### src/rtl/mul_share_pkg.sv
// Shared definitions for the shared-multiplier arbiter (mul16_share_arb)
// and its helpers.
//   OPW       operand width of the shared multiplier
//   PRODW     full-precision product width
//   NREQ_MAX  largest supported requester count
//   op_t      signed operand type
//   prod_t    signed product type
//   id_width  width of a requester index for n requesters
package mul_share_pkg;

    localparam int OPW      = 16;
    localparam int PRODW    = 32;
    localparam int NREQ_MAX = 16;

    typedef logic signed [OPW-1:0]   op_t;
    typedef logic signed [PRODW-1:0] prod_t;

    function automatic int id_width(input int n);
        return (n <= 2) ? 1 : $clog2(n);
    endfunction

endpackage

### src/rtl/muls16.sv
// Combinational 16x16 signed multiplier, full 32-bit product.
//   a  signed multiplicand
//   b  signed multiplier
//   y  signed product
module muls16 (
    input  logic signed [15:0] a,
    input  logic signed [15:0] b,
    output logic signed [31:0] y
);

    assign y = a * b;

endmodule

### src/rtl/rr_arb.sv
// Round-robin one-hot picker.  Searches valid starting at ptr and
// wrapping.  The grant is only driven while en is high; gidx always shows
// the current candidate.  The pointer register lives with the caller.
//   valid  request vector
//   ptr    search start index
//   en     grant enable
//   grant  one-hot grant (all zero when en low or no request)
//   gidx   index of the candidate
module rr_arb #(
    parameter int NREQ = 4,
    parameter int IDW  = 2
) (
    input  logic [NREQ-1:0] valid,
    input  logic [IDW-1:0]  ptr,
    input  logic            en,
    output logic [NREQ-1:0] grant,
    output logic [IDW-1:0]  gidx
);

    localparam logic [IDW:0] NREQ_W = (IDW+1)'(NREQ);

    logic [IDW:0]   sum;
    logic [IDW-1:0] idx;
    logic           found;

    always_comb begin
        grant = '0;
        gidx  = '0;
        found = 1'b0;
        sum   = '0;
        idx   = '0;
        for (int k = 0; k < NREQ; k++) begin
            // (ptr + k) mod NREQ without a divider
            sum = {1'b0, ptr} + (IDW+1)'(k);
            if (sum >= NREQ_W) begin
                sum = sum - NREQ_W;
            end
            idx = sum[IDW-1:0];
            if (!found && valid[idx]) begin
                found = 1'b1;
                gidx  = idx;
            end
        end
        if (found && en) begin
            grant[gidx] = 1'b1;
        end
    end

endmodule

### src/rtl/mul16_share_arb.sv
// Shares one combinational 16x16 signed multiplier among NREQ requesters.
// Round-robin arbitration, registered operand stage (S1) and registered
// result stage (S2); responses leave in grant order tagged with the
// requester index.  Define MUL_SHARE_PIPE_EN to insert an extra register
// (S1b) after the multiplier, raising latency from 2 to 3 cycles.
//   clk        clock, rising edge
//   rst_n      asynchronous active-low reset
//   req_valid  per-requester operand valid
//   req_ready  per-requester accept (one-hot or zero)
//   req_a      packed signed multiplicands, 16 bits per requester
//   req_b      packed signed multipliers, 16 bits per requester
//   rsp_valid  result available
//   rsp_ready  consumer accepts result
//   rsp_y      signed 32-bit product
//   rsp_id     requester index that issued the operands
module mul16_share_arb
    import mul_share_pkg::*;
#(
    parameter int NREQ = 4,
    parameter int IDW  = id_width(NREQ)
) (
    input  logic                clk,
    input  logic                rst_n,
    input  logic [NREQ-1:0]     req_valid,
    output logic [NREQ-1:0]     req_ready,
    input  logic [OPW*NREQ-1:0] req_a,
    input  logic [OPW*NREQ-1:0] req_b,
    output logic                rsp_valid,
    input  logic                rsp_ready,
    output logic [PRODW-1:0]    rsp_y,
    output logic [IDW-1:0]      rsp_id
);

    if (NREQ < 2 || NREQ > NREQ_MAX) begin : g_bad_nreq
        $error("mul16_share_arb: NREQ out of range");
    end

    logic [IDW-1:0]  ptr;
    logic [IDW-1:0]  gidx;
    logic [NREQ-1:0] grant;
    logic            hs;
    logic            s1_load;
    logic            s2_load;
    op_t             a_sel;
    op_t             b_sel;

    op_t             a_p1;
    op_t             b_p1;
    logic [IDW-1:0]  id_p1;
    logic            vld_p1;
    prod_t           y_p1;

    prod_t           s2_y;
    logic [IDW-1:0]  s2_id;
    logic            s2_vld;

    assign s2_load = !rsp_valid || rsp_ready;

    // Ready is forced low while reset is asserted so no handshake can
    // occur against a pipeline that is being cleared.
    rr_arb #(.NREQ(NREQ), .IDW(IDW)) u_arb (
        .valid (req_valid),
        .ptr   (ptr),
        .en    (s1_load && rst_n),
        .grant (grant),
        .gidx  (gidx)
    );

    assign req_ready = grant;
    assign hs        = |grant;

    always_comb begin
        a_sel = op_t'(req_a[OPW*int'(gidx) +: OPW]);
        b_sel = op_t'(req_b[OPW*int'(gidx) +: OPW]);
    end

    // ---- S1: operand register ----
    always_ff @(posedge clk or negedge rst_n) begin
        if (!rst_n) begin
            ptr    <= '0;
            vld_p1 <= 1'b0;
        end else begin
            if (hs) begin
                ptr <= (gidx == IDW'(NREQ-1)) ? '0 : gidx + IDW'(1);
            end
            if (s1_load) begin
                vld_p1 <= hs;
            end
        end
    end

    always_ff @(posedge clk) begin
        if (hs) begin
            a_p1  <= a_sel;
            b_p1  <= b_sel;
            id_p1 <= gidx;
        end
    end

    muls16 u_mul (
        .a (a_p1),
        .b (b_p1),
        .y (y_p1)
    );

`ifdef MUL_SHARE_PIPE_EN
    logic            vld_p1b;
    prod_t           y_p1b;
    logic [IDW-1:0]  id_p1b;
    logic            s1b_load;

    assign s1b_load = !vld_p1b || s2_load;
    assign s1_load  = !vld_p1 || s1b_load;

    // ---- S1b: product retiming register ----
    always_ff @(posedge clk or negedge rst_n) begin
        if (!rst_n) begin
            vld_p1b <= 1'b0;
        end else if (s1b_load) begin
            vld_p1b <= vld_p1;
        end
    end

    always_ff @(posedge clk) begin
        if (s1b_load && vld_p1) begin
            y_p1b  <= y_p1;
            id_p1b <= id_p1;
        end
    end

    assign s2_vld = vld_p1b;
    assign s2_y   = y_p1b;
    assign s2_id  = id_p1b;
`else
    assign s1_load = !vld_p1 || s2_load;
    assign s2_vld  = vld_p1;
    assign s2_y    = y_p1;
    assign s2_id   = id_p1;
`endif

    // ---- S2: result register ----
    always_ff @(posedge clk or negedge rst_n) begin
        if (!rst_n) begin
            rsp_valid <= 1'b0;
            rsp_y     <= '0;
            rsp_id    <= '0;
        end else if (s2_load) begin
            rsp_valid <= s2_vld;
            if (s2_vld) begin
                rsp_y  <= s2_y;
                rsp_id <= s2_id;
            end
        end
    end

endmodule

### config.mk
export PLATFORM = asap7
export DESIGN_NAME = mul16_share_arb
export DESIGN_NICKNAME = d
export VERILOG_FILES = /design/src/rtl/mul_share_pkg.sv /design/src/rtl/muls16.sv /design/src/rtl/rr_arb.sv /design/src/rtl/mul16_share_arb.sv
export SDC_FILE = /design/constraint.sdc
export NUM_CORES = 1
export LEC_CHECK = 0
export ABC_AREA = 1
export BUFFER_PORTS_ARGS = -buffer_cell BUFx2_ASAP7_75t_R
export CAP_MARGIN = 30
export CORE_UTILIZATION = 35
export CORNER = TC
export DETAILED_ROUTE_END_ITERATION = 8
export PLACE_DENSITY = 0.59
export SLEW_MARGIN = 20
export SYNTH_ARGS = -nofsm -noshare
export SYNTH_HDL_FRONTEND = slang
export SYNTH_SLANG_ARGS = --single-unit
### constraint.sdc
# times in ps, capacitances in fF
create_clock -name clk -period 740 [get_ports clk]
set_input_delay 74 -clock clk [delete_from_list [all_inputs] [get_ports clk]]
set_output_delay 74 -clock clk [all_outputs]
set_load 2 [all_outputs]
* Word level (Yosys, flattened, before mapping)
Index checks and enable logic that the tools add are counted.
Word-level totals: logic and storage cells 69, flip-flop bits (word level) 72, input port bits 135
Operators by class: add/sub/neg operators 8, multipliers 1, eq/ne operators 1, order comparisons 10, muxes and demuxes 24, reductions and logical operators 15, shift-type cells 2
Operator list (count):
- 64-bit by 7-bit indexed part select with 16-bit output | 2
- 16-bit by 16-bit multiplier with 32-bit output | 1
- 2-bit 2-to-1 mux | 9
- 2-bit by 3-bit < comparator with 1-bit output, second input constant | 5
- 3-bit greater-or-equal comparator, second input constant | 3
- 1-bit 2-to-1 mux | 9
- 1-bit binary-select mux with 2-bit select | 4
- 2-bit by 1-bit subtractor with 2-bit output, second input constant | 4
- 2-bit by 2-bit adder with 3-bit output, second input constant | 2
- 1-bit logical AND | 6
- 1-bit logical NOT | 5
- 4-bit 2-to-1 mux | 1
- 4-bit OR reduction | 1
- 2-bit by 1-bit adder with 3-bit output, second input constant | 1
- 2-bit by 3-bit greater-or-equal comparator with 1-bit output, second input constant | 1
- 2-bit by 1-bit adder with 2-bit output, second input constant | 1
- 1-bit demux with 2-bit select | 1
- 2-bit == test, second input constant | 1
- 2-bit by 1-bit greater-or-equal comparator with 1-bit output, second input constant | 1
- 1-bit logical OR | 2
- 2-bit AND reduction | 1

* Depth between registers and ports, before layout
Gate-level depths: netlist (run 1).
depth after elaboration 20, depth in mapped cells 26, depth with buffers taken out 24

* By module
Synthesis (run 1) repeated with hierarchy kept, for this count alone.
Second synthesis, totals: cells, all modules 1983, area, all modules 219.852 µm²
Modules (own cells, without submodules):
- muls16 | cells each 1366, times used 1, area each 143.526 µm²
- mul16_share_arb | cells each 543, times used 1, area each 68.584 µm²
- rr_arb | cells each 74, times used 1, area each 7.742 µm²

* Least setup slack after synthesis (run 1)
No wires, ideal clock.
kind flip-flop to flip-flop, start register a_p1[13], end register rsp_y[30], slack -97.2 ps, setup time 28.3 ps, required time 711.7 ps, arrival 808.9 ps, period minus slack after synthesis 837.2 ps, cell stages (with the launch flop) 24, path buffers 2, path through DFFHQNx1 > BUFx2 > BUFx2 > NOR2x1 > FAx1 > INVx1 > FAx1 > FAx1 > FAx1 > INVx1 > FAx1 > INVx1 > FAx1 > XOR2x2 > AND2x2 > AO221x1 > NAND2x1 > OA211x2 > OAI21x1 > AOI21x1 > INVx1 > AO21x1 > XNOR2x2 > OAI21x1
On the way: word-level cells in the longest chain between the ends 1
RTL lines:
- start, declared | line mul16_share_arb.sv:47 | op_t a_p1;
- start signal, assigned | line mul16_share_arb.sv:94 | a_p1 <= a_sel;
- 16-bit by 16-bit multiplier with 32-bit output | line muls16.sv:11 | assign y = a * b;
- end signal, assigned | line mul16_share_arb.sv:150 | rsp_y <= s2_y;
- end, declared | line mul16_share_arb.sv:30 | output logic [PRODW-1:0] rsp_y,
Every way passes these cells. A chain may end at the register's enable or synchronous reset.

* Worst setup path after layout (run 1)
start register a_p1[7], end register rsp_y[30]
Same word-level chain as after synthesis.

==> results.py, run 1 <==
metrics = {
    "cts": {
        "cts_buffers": 9,
        "tritoncts": "built",
        "numClockSinks": 72,
        "path_clk_slew_ps": 21,
        "cts_buffer_depth": 2,
        "clkLatencyLatePin_ps": 58,
        "root_buffer": "BUFx8",
        "h-tree-depth": 3,
    },
    "hold_path": {
        "holdPathEnd": "rsp_valid",
        "hp-start": "rsp_ready",
        "hold_path_class": "in -> reg",
        "min_path_cells": 2,
    },
    "sta": {
        "finalSetupViolations": 14,
        "finalMaxSlewViolations": 0,
        "worst_slew_pin_slew_ps": 228,
        "finClkSkew_ps": 4.44,
        "timing.fmax_mhz": 1270,
        "min_period_ps": 786,
        "fin_ws_ps": -45.6,
        "fin_crit_sh_pct": 106,
        "rsz0062_at_grt": "yes",
        "relSlewSlack_pct": 28.9,
        "finalHoldViolations": 0,
    },
    "critical_path": {
        "cp_data_required_time_ps": 774,
        "critPathArrivalTime_ps": 820,
        "cp-end-kind": "register",
        "reg2reg_to": "rsp_y[30]",
        "cp_max_fo": 4,
        "r2r_setup_slack_ps": -46,
        "r2r-start": "a_p1[7]",
        "reg2reg_depth": 26,
        "startpoint_type": "register",
        "critPathKind": "reg -> reg",
    },
    "finish": {
        "area.growth.synth_to_final_pct": 24.6,
        "fin_nets": 2692,
        "n_antenna_cell": 0,
        "utilization_pct": 44.0,
        "layout_commonest_cell": "INVx1",
        "layout_common_cells": "INVx1 (488), NOR2x1 (305), BUFx3 (279), FAx1 (233), AO21x1 (217)",
        "fin_cells": 2505,
        "num-fill-cells": 2965,
        "drive_above_1_share_pct": 35.2,
    },
    "route": {
        "dr.pass1.iters": 4,
        "drc_errors": 0,
        "vias_per_cell": 5.98,
        "drt_first_iter_violations": 295,
        "wl_um": 4460,
        "ant_nets": 0,
        "wl_per_cell_um": 1.78,
        "vias": 15000,
    },
    "die": {
        "fp-row-count": 88,
        "core_um2": 567,
        "initial_core_util_pct": 35.3,
        "die-area_um2": 672,
        "num_io_pins": 174,
        "die_h_um": 25.9,
        "die_x_um": 25.9,
    },
    "yosys": {
        "yosys_most_used_dff": "DFFASRHQNx1",
        "ys_seq_elements": 72,
        "synth_seq_area_share_pct": 12.1,
        "yosysTopAreaCell": "FAx1",
        "synth_area_leaders": "FAx1 (24%), NOR2x1 (14%), INVx1 (11%), AO21x1 (9.5%), XOR2x2 (9.2%)",
        "syn_area_um2": 200,
        "synth_async_sr_flop_share_pct": 52.8,
        "synth_cells": 1869,
        "yosys_warnings": 1,
        "syn_area_per_cell_um2": 0.107,
        "synth.top_cell.area_share_pct": 23.8,
        "ys_types": 34,
    },
    "placed_design": {
        "hpwlAfterDp_um": 3980,
        "pre_cts_slack_ps": -79.4,
        "gp_congestion": 0.603,
        "portBuffers": 173,
        "placedCellCount": 2413,
    },
    "global_route": {
        "grt.total_usage_pct": 8.36,
        "grt_pass1_wl_um": 7350,
        "grt_overflow": 0,
        "grt_max_degree": 67,
        "grt_pass1_vias": 14800,
    },
    "flow_run": {
        "maxCapViolCount": 0,
    },
    "status": {
        "violations": "setup timing",
        "status": "finished, violations left",
    },
}
[cell usage after synthesis, types with 21 or more instances]
master	number
OA211x2	21
BUFx2	85
FAx1	233
XOR2x2	115
AND2x2	90
AND3x1	27
INVx1	494
AO21x1	218
AOI21x1	33
DFFHQNx1	34
NAND2x1	40
NOR2x1	327
DFFASRHQNx1	38
OAI21x1	28
[logic make-up (layout without fill, tap and decap cells)]
family / after synthesis / after routing / synth area share [%]
buf+inv: 598 / 1021 / 14.8
simple gates: 501 / 501 / 22.2
compound gates: 322 / 322 / 15.7
fa+ha+maj: 236 / 236 / 23.9
xor+xnor: 139 / 139 / 11.2
flops: 72 / 72 / 12.1
other cells: 1 / 38 / 0.0218
[flip-flops by register name, indices dropped and copies added, names as in the netlist]
| signal | cells |
|---|---|
| rsp_y | 32 |
| a_p1 | 16 |
| b_p1 | 16 |
| id_p1 | 2 |
| ptr | 2 |
| rsp_id | 2 |
| rsp_valid | 1 |
| s2_vld | 1 |
[worst max-delay path, cell delays in order, from the launching register on]
cell and delay (ps):
DFFHQNx2 69, BUFx6f 26, BUFx6f 18, NOR2x2 9, FAx1 39, INVx1 19, FAx1 56, INVx1 20
FAx1 41, INVx1 18, FAx1 41, INVx1 19, FAx1 39, INVx1 19, FAx1 51, BUFx3 24
XOR2x2 35, AO21x1 22, AO221x1 31, NAND2x1 9, OA211x2 36, OAI21x1 15, AOI21x1 17, INVx1 14
AO21x1 21, XNOR2x2 36, OAI21x1 12
[metal layers]
layer  track usage [%]  wire [um]  vias up  part of all wire (%)
M3                17.4       2250      671                    50
M6                   0          0        0                     0
M7                   0          0        -                     0
M5                1.11         51        0                   1.1
M2                19.2       1730     8415                    39
M4                2.82        432       60                   9.7
M1                   -          -     5824                     -
[timing repair]
item                       4_1_cts  5_1_grt
setup buffers                   46       30
hold buffers                     0        0
pin swaps                      103       55
gates resized for setup         38       32
setup endpoints to repair       19       20
[worst max-delay path by stage]
stage / startpoint / endpoint / depth (start not counted)
6_report: a_p1[7] / rsp_y[30] / 26
5_1_grt: a_p1[7] / rsp_y[28] / 26
4_1_cts: a_p1[7] / rsp_y[30] / 24
3_5_place_dp: b_p1[1] / rsp_y[26] / 24
3_3_place_gp: b_p1[1] / rsp_y[30] / 24
2_1_floorplan: b_p1[2] / rsp_y[30] / 23
[metrics by stage]
stage	TNS (ps)	hold WS (ps)	instance area, um^2
floorplan	-195	52.7	205
global placement	-687	54.2	236
detailed placement	-830	54.3	236
CTS	-312	21.7	245
global route	-1048	22.2	250
finish	-397	25.4	250
[area by class of cell]
cell class	instances	area [um^2]	area share, %
inverter	499	22.0	8.81
clock inverter	6	1.49	0.596
clock buffer	10	2.01	0.806
multi-input combinational	1198	148	59.2
tap	176	5.13	2.06
timing repair buffer	506	45.2	18.1
sequential	72	24.4	9.77
tie	38	1.66	0.666
Power of run 1 is left out: the tool's default activity adds up to more than one toggle a clock period on the data nets, which glitch-free logic cannot reach.
==> run 2: changes to the inputs <==
- CORE_MARGIN: unset -> 1.5
==> run 2 against run 1 <==
- non-clock buffer count down 17
- clock-buffer cell count unchanged
- highest routed layer unchanged
- global-route usage down 0.56 points
- die area up 7.9%
- cell count down 0.68%
- the flow still finishes with violations (setup timing)
- register-to-register slack about the same
- worst setup slack worse by 0.18 ps
==> results.py, run 2 (synthesis gave the netlist of run 1 again) <==
metrics = {
    "status": {
        "status": "finished, violations left",
        "violations": "setup timing",
    },
    "sta": {
        "finalSetupViolations": 14,
        "finalMaxSlewViolations": 0,
        "fin_crit_sh_pct": 106,
        "relSlewSlack_pct": 27.7,
        "setup-tns-final_ps": -436,
        "finClkSkew_ps": 4.32,
        "fin_ws_ps": -45.8,
        "worst_slew_pin_slew_ps": 231,
        "holdWs_ps": 22.5,
        "min_period_ps": 786,
        "rsz0062_at_grt": "yes",
        "timing.fmax_mhz": 1270,
        "finalHoldViolations": 0,
    },
    "die": {
        "die_x_um": 26.9,
        "fp-row-count": 88,
        "core_um2": 567,
        "num_io_pins": 174,
        "initial_core_util_pct": 35.3,
        "die-area_um2": 725,
        "die_h_um": 26.9,
    },
    "cts": {
        "root_buffer": "BUFx8",
        "holdBufCountCts": 0,
        "path_clk_slew_ps": 20,
        "clkLatencyLatePin_ps": 58,
        "h-tree-depth": 3,
        "cts_buffer_depth": 2,
        "numClockSinks": 72,
        "tritoncts": "built",
        "cts_buffers": 9,
    },
    "critical_path": {
        "r2r-start": "b_p1[3]",
        "cp-end-kind": "register",
        "crit_top_cell": "FAx1",
        "critPathKind": "reg -> reg",
        "cpPeakStageDelay_ps": 76,
        "startpoint_type": "register",
        "reg2reg_depth": 22,
        "critPathArrivalTime_ps": 820,
        "critical_path.slowest_cell": "FAx1",
        "r2r_setup_slack_ps": -46,
        "cp_data_required_time_ps": 774,
        "cp_max_fo": 3,
        "crit_chain": "NOR2x2 -> FAx1 -> INVx1 -> FAx1 -> FAx1 -> FAx1 -> INVx1 -> FAx1 -> INVx1 -> FAx1 -> BUFx3 -> XOR2x2 -> AND2x4 -> AO221x1 -> NAND2x1 -> OA211x2 -> OAI21x1 -> AOI21x1 -> INVx1 -> AO21x1 -> XNOR2x2 -> OAI21x1",
        "reg2reg_to": "rsp_y[30]",
    },
    "finish": {
        "area.growth.synth_to_final_pct": 24.6,
        "n_antenna_cell": 0,
        "reg_top3": "rsp_y (32), a_p1 (16), b_p1 (16)",
        "multiInputGateArea_um2": 148,
        "layout_commonest_cell": "INVx1",
        "top_register": "rsp_y",
        "seqCellArea_um2": 24.4,
        "drive_above_1_share_pct": 35.2,
        "num-fill-cells": 2941,
        "largest_reg_flops": 32,
        "layout_common_cells": "INVx1 (484), NOR2x1 (303), BUFx3 (250), FAx1 (233), AO21x1 (217)",
        "fin_nets": 2675,
    },
    "global_route": {
        "grt_max_degree": 67,
        "grt_overflow": 0,
        "grt_pass1_vias": 14700,
        "grt_pass1_wl_um": 7440,
        "grt.total_usage_pct": 7.80,
    },
    "placed_design": {
        "pre_cts_slack_ps": -62.1,
        "gp_congestion": 0.592,
        "hpwlAfterDp_um": 4130,
        "portBuffers": 173,
    },
    "hold_path": {
        "hold_path_class": "in -> async",
    },
    "route": {
        "wl_per_cell_um": 1.83,
        "drt_first_iter_violations": 391,
        "dr.pass1.iters": 4,
        "wl_m2_um": 1730,
        "vias_per_cell": 5.96,
        "wl_m3_um": 2240,
        "drc_errors": 0,
        "vias": 14800,
        "wl_m4_um": 505,
        "wl_um": 4560,
        "ant_nets": 0,
    },
    "flow_run": {
        "maxCapViolCount": 0,
    },
}
[run 2: cell types whose count changed in the layout (fill, tap and decap cells not counted), moves of 2 or more]
cell / change
AND2x4: +3
BUFx6f: +13
BUFx3: -29
NOR2x1: -2
INVx2: +4
BUFx4f: -2
NOR2x2: +2
DFFHQNx2: +3
DFFHQNx1: -3
AND2x2: -3
INVx1: -4
[run 2: worst max-delay path by stage]
stage | endpoint | cells after the start | start
floorplan | rsp_y[30] | 23 | b_p1[2]
global placement | rsp_y[30] | 24 | a_p1[9]
detailed placement | rsp_y[30] | 21 | a_p1[13]
CTS | rsp_y[30] | 21 | b_p1[2]
global route | rsp_y[30] | 22 | a_p1[12]
finish | rsp_y[30] | 22 | b_p1[3]
[run 2: layout make-up]
| cell class | instances | area share [%] |
|---|---|---|
| inverter | 499 | 8.84 |
| tie | 38 | 0.666 |
| timing repair buffer | 489 | 17.9 |
| tap | 176 | 2.06 |
| clock inverter | 6 | 0.596 |
| clock buffer | 10 | 0.807 |
| multi-input combinational | 1198 | 59.4 |
| sequential | 72 | 9.79 |
[run 2: per-stage QoR]
stage               util (%)  cell area, um^2  cells
floorplan                  -              205   1906
global placement        41.8              237   2413
detailed placement      41.8              237   2413
CTS                     43.0              244   2458
global route            44.0              249   2488
finish                  44.0              249   2488
[run 2: critical path, delay by kind of cell, from the launching register on]
kind                       cells  cell delay, ps
DFF                            1              71
and+or+nand+nor                3              51
adders and majority gates      6             342
xor gates and xnor gates       2              70
buffers and inverters          5              96
AOI/OAI and AO/OA              6             130
[run 2: what timing repair did]
| item | in CTS | in global routing |
|---|---|---|
| endpoints found under the setup margin | 19 | 20 |
| endpoints found under the hold margin | 0 | 0 |
| pin swaps | 68 | 115 |
| resized for setup | 20 | 62 |
| setup buffers | 30 | 32 |
[run 2: metal layers]
metal  vias to the layer above  global-route usage [%]  share of wire [%]
M1                        5791                       -                  -
M2                        8225                    18.0                 38
M3                         747                    15.7                 49
M4                          74                    2.91                 11
M5                           0                    1.25                1.8
M6                           0                       0                  0
M7                           -                       0                  0
Power of run 2 is left out for the same reason.
==> run 3: changes to the inputs <==
- RECOVER_POWER: unset -> 50
==> run 3 against run 2 <==
- routed wire length increased by 0.11%
- die area unchanged
- highest routed layer unchanged
- the run still ends with setup timing unresolved
- critical path depth up 2
==> results.py, run 3 (synthesis gave the netlist of run 1 again) <==
metrics = {
    "cts": {
        "clkLatencyLatePin_ps": 58,
        "path_clk_slew_ps": 20,
        "numClockSinks": 72,
        "root_buffer": "BUFx8",
        "holdBufCountCts": 0,
        "cts_buffer_depth": 2,
        "h-tree-depth": 3,
        "tritoncts": "built",
        "cts_buffers": 9,
    },
    "sta": {
        "finalSetupViolations": 14,
        "fin_ws_ps": -47.5,
        "rsz0062_at_grt": "yes",
        "fin_crit_sh_pct": 106,
        "finClkSkew_ps": 4.34,
        "finalHoldViolations": 0,
        "worst_slew_pin_slew_ps": 231,
        "min_period_ps": 788,
        "relSlewSlack_pct": 27.8,
        "finalMaxSlewViolations": 0,
        "timing.fmax_mhz": 1270,
    },
    "placed_design": {
        "gp_congestion": 0.592,
        "portBuffers": 173,
        "place_area_um2": 237,
        "hpwlAfterDp_um": 4130,
    },
    "finish": {
        "fin_area_um2": 249,
        "layout_commonest_cell": "INVx1",
        "largest_reg_flops": 32,
        "drive_above_1_share_pct": 35.2,
        "area.growth.synth_to_final_pct": 24.6,
        "top_register": "rsp_y",
        "n_antenna_cell": 0,
        "seqCellArea_um2": 24.4,
        "layout_common_cells": "INVx1 (484), NOR2x1 (303), BUFx3 (249), FAx1 (233), AO21x1 (217)",
        "fin_nets": 2675,
        "num-fill-cells": 2942,
        "multiInputGateArea_um2": 148,
        "reg_top3": "rsp_y (32), a_p1 (16), b_p1 (16)",
    },
    "global_route": {
        "grt_overflow": 0,
        "grt_max_degree": 67,
        "grt_pass1_vias": 14700,
        "grt.total_usage_pct": 7.80,
        "grt_pass1_wl_um": 7440,
    },
    "critical_path": {
        "r2r_setup_slack_ps": -48,
        "critPathKind": "reg -> reg",
        "critPathArrivalTime_ps": 822,
        "cp_data_required_time_ps": 774,
        "startpoint_type": "register",
        "cp-end-kind": "register",
        "cp_max_fo": 5,
    },
    "route": {
        "wl_m3_um": 2260,
        "wl_per_cell_um": 1.83,
        "wl_um": 4560,
        "wl_m2_um": 1750,
        "vias": 14900,
        "dr.pass1.iters": 4,
        "wl_m4_um": 485,
        "vias_per_cell": 5.98,
        "ant_nets": 0,
        "drt_first_iter_violations": 399,
        "drc_errors": 0,
    },
    "die": {
        "num_io_pins": 174,
        "core_um2": 567,
        "die_x_um": 26.9,
        "die_h_um": 26.9,
        "die-area_um2": 725,
        "initial_core_util_pct": 35.3,
        "fp-row-count": 88,
    },
    "status": {
        "violations": "setup timing",
        "status": "finished, violations left",
    },
    "flow_run": {
        "maxCapViolCount": 0,
    },
    "hold_path": {
        "hold_path_class": "in -> reg",
    },
}
==> run 3: cell count changes in the layout (fill, tap and decap cells not counted) <==
cell   previous run  this run
BUFx2           173       174
BUFx3           250       249
==> run 3: repair_timing <==
| item | CTS | global route |
|---|---|---|
| gates resized for setup | 20 | 62 |
| hold endpoints to repair | 0 | 0 |
| setup endpoints to repair | 19 | 20 |
| pin swaps | 68 | 115 |
| setup buffers | 30 | 32 |
==> run 3: area by class of cell <==
type,count,area share [%]
multi-input combinational,1198,59.4
tie,38,0.666
timing repair buffer,489,17.9
clock inverter,6,0.596
tap,176,2.06
inverter,499,8.84
sequential,72,9.79
clock buffer,10,0.807
==> run 3: worst paths after layout <==
kind / from / to / cells past startpoint
worst max-delay path: a_p1[9] / rsp_y[30] / 24
worst min-delay path: rsp_ready / rsp_valid / 2
worst max register to register: a_p1[9] / rsp_y[30] / 24
worst min register to register: id_p1[0] / id_p1[0] / 1
max in group asynchronous: rst_n / rsp_y[28] / 2
min in group asynchronous: rst_n / rsp_y[0] / 1
==> run 3: stage by stage <==
step / utilization, % / worst slack, ps / std cells / hold slack [ps] / setup TNS, ps
3_5_place_dp: 41.8 / -62.1 / 2413 / 54.9 / -674
3_3_place_gp: 41.8 / -56.8 / 2413 / 54.4 / -592
2_1_floorplan: - / -44.9 / 1906 / 52.7 / -195
6_report: 44.0 / -47.5 / 2488 / 25.4 / -457
5_1_grt: 44.0 / -86.4 / 2488 / 21.7 / -1080
4_1_cts: 43.0 / -60.3 / 2458 / 22.0 / -559
==> run 3: layer usage <==
metal  part of all wire [%]  vias to the layer above  global-route usage, %
M3                       49                      740                   15.7
M4                       11                       73                   2.91
M7                        0                        -                      0
M1                        -                     5790                      -
M2                       38                     8263                   18.0
M6                        0                        0                      0
M5                      1.4                        0                   1.25
==> run 3: critical path: stages, from the launching register on <==
cell	delay [ps]
DFFHQNx2	75
BUFx3	28
NOR2x1	14
FAx1	49
INVx1	22
FAx1	44
INVx1	19
FAx1	48
INVx1	20
FAx1	42
INVx1	19
FAx1	42
INVx1	19
FAx1	62
XOR2x2	48
AND2x4	21
AO221x1	29
NAND2x1	9
OA211x2	36
OAI21x1	15
AOI21x1	17
INVx1	15
AO21x1	21
XNOR2x2	35
OAI21x1	11
Power of run 3 is left out for the same reason.
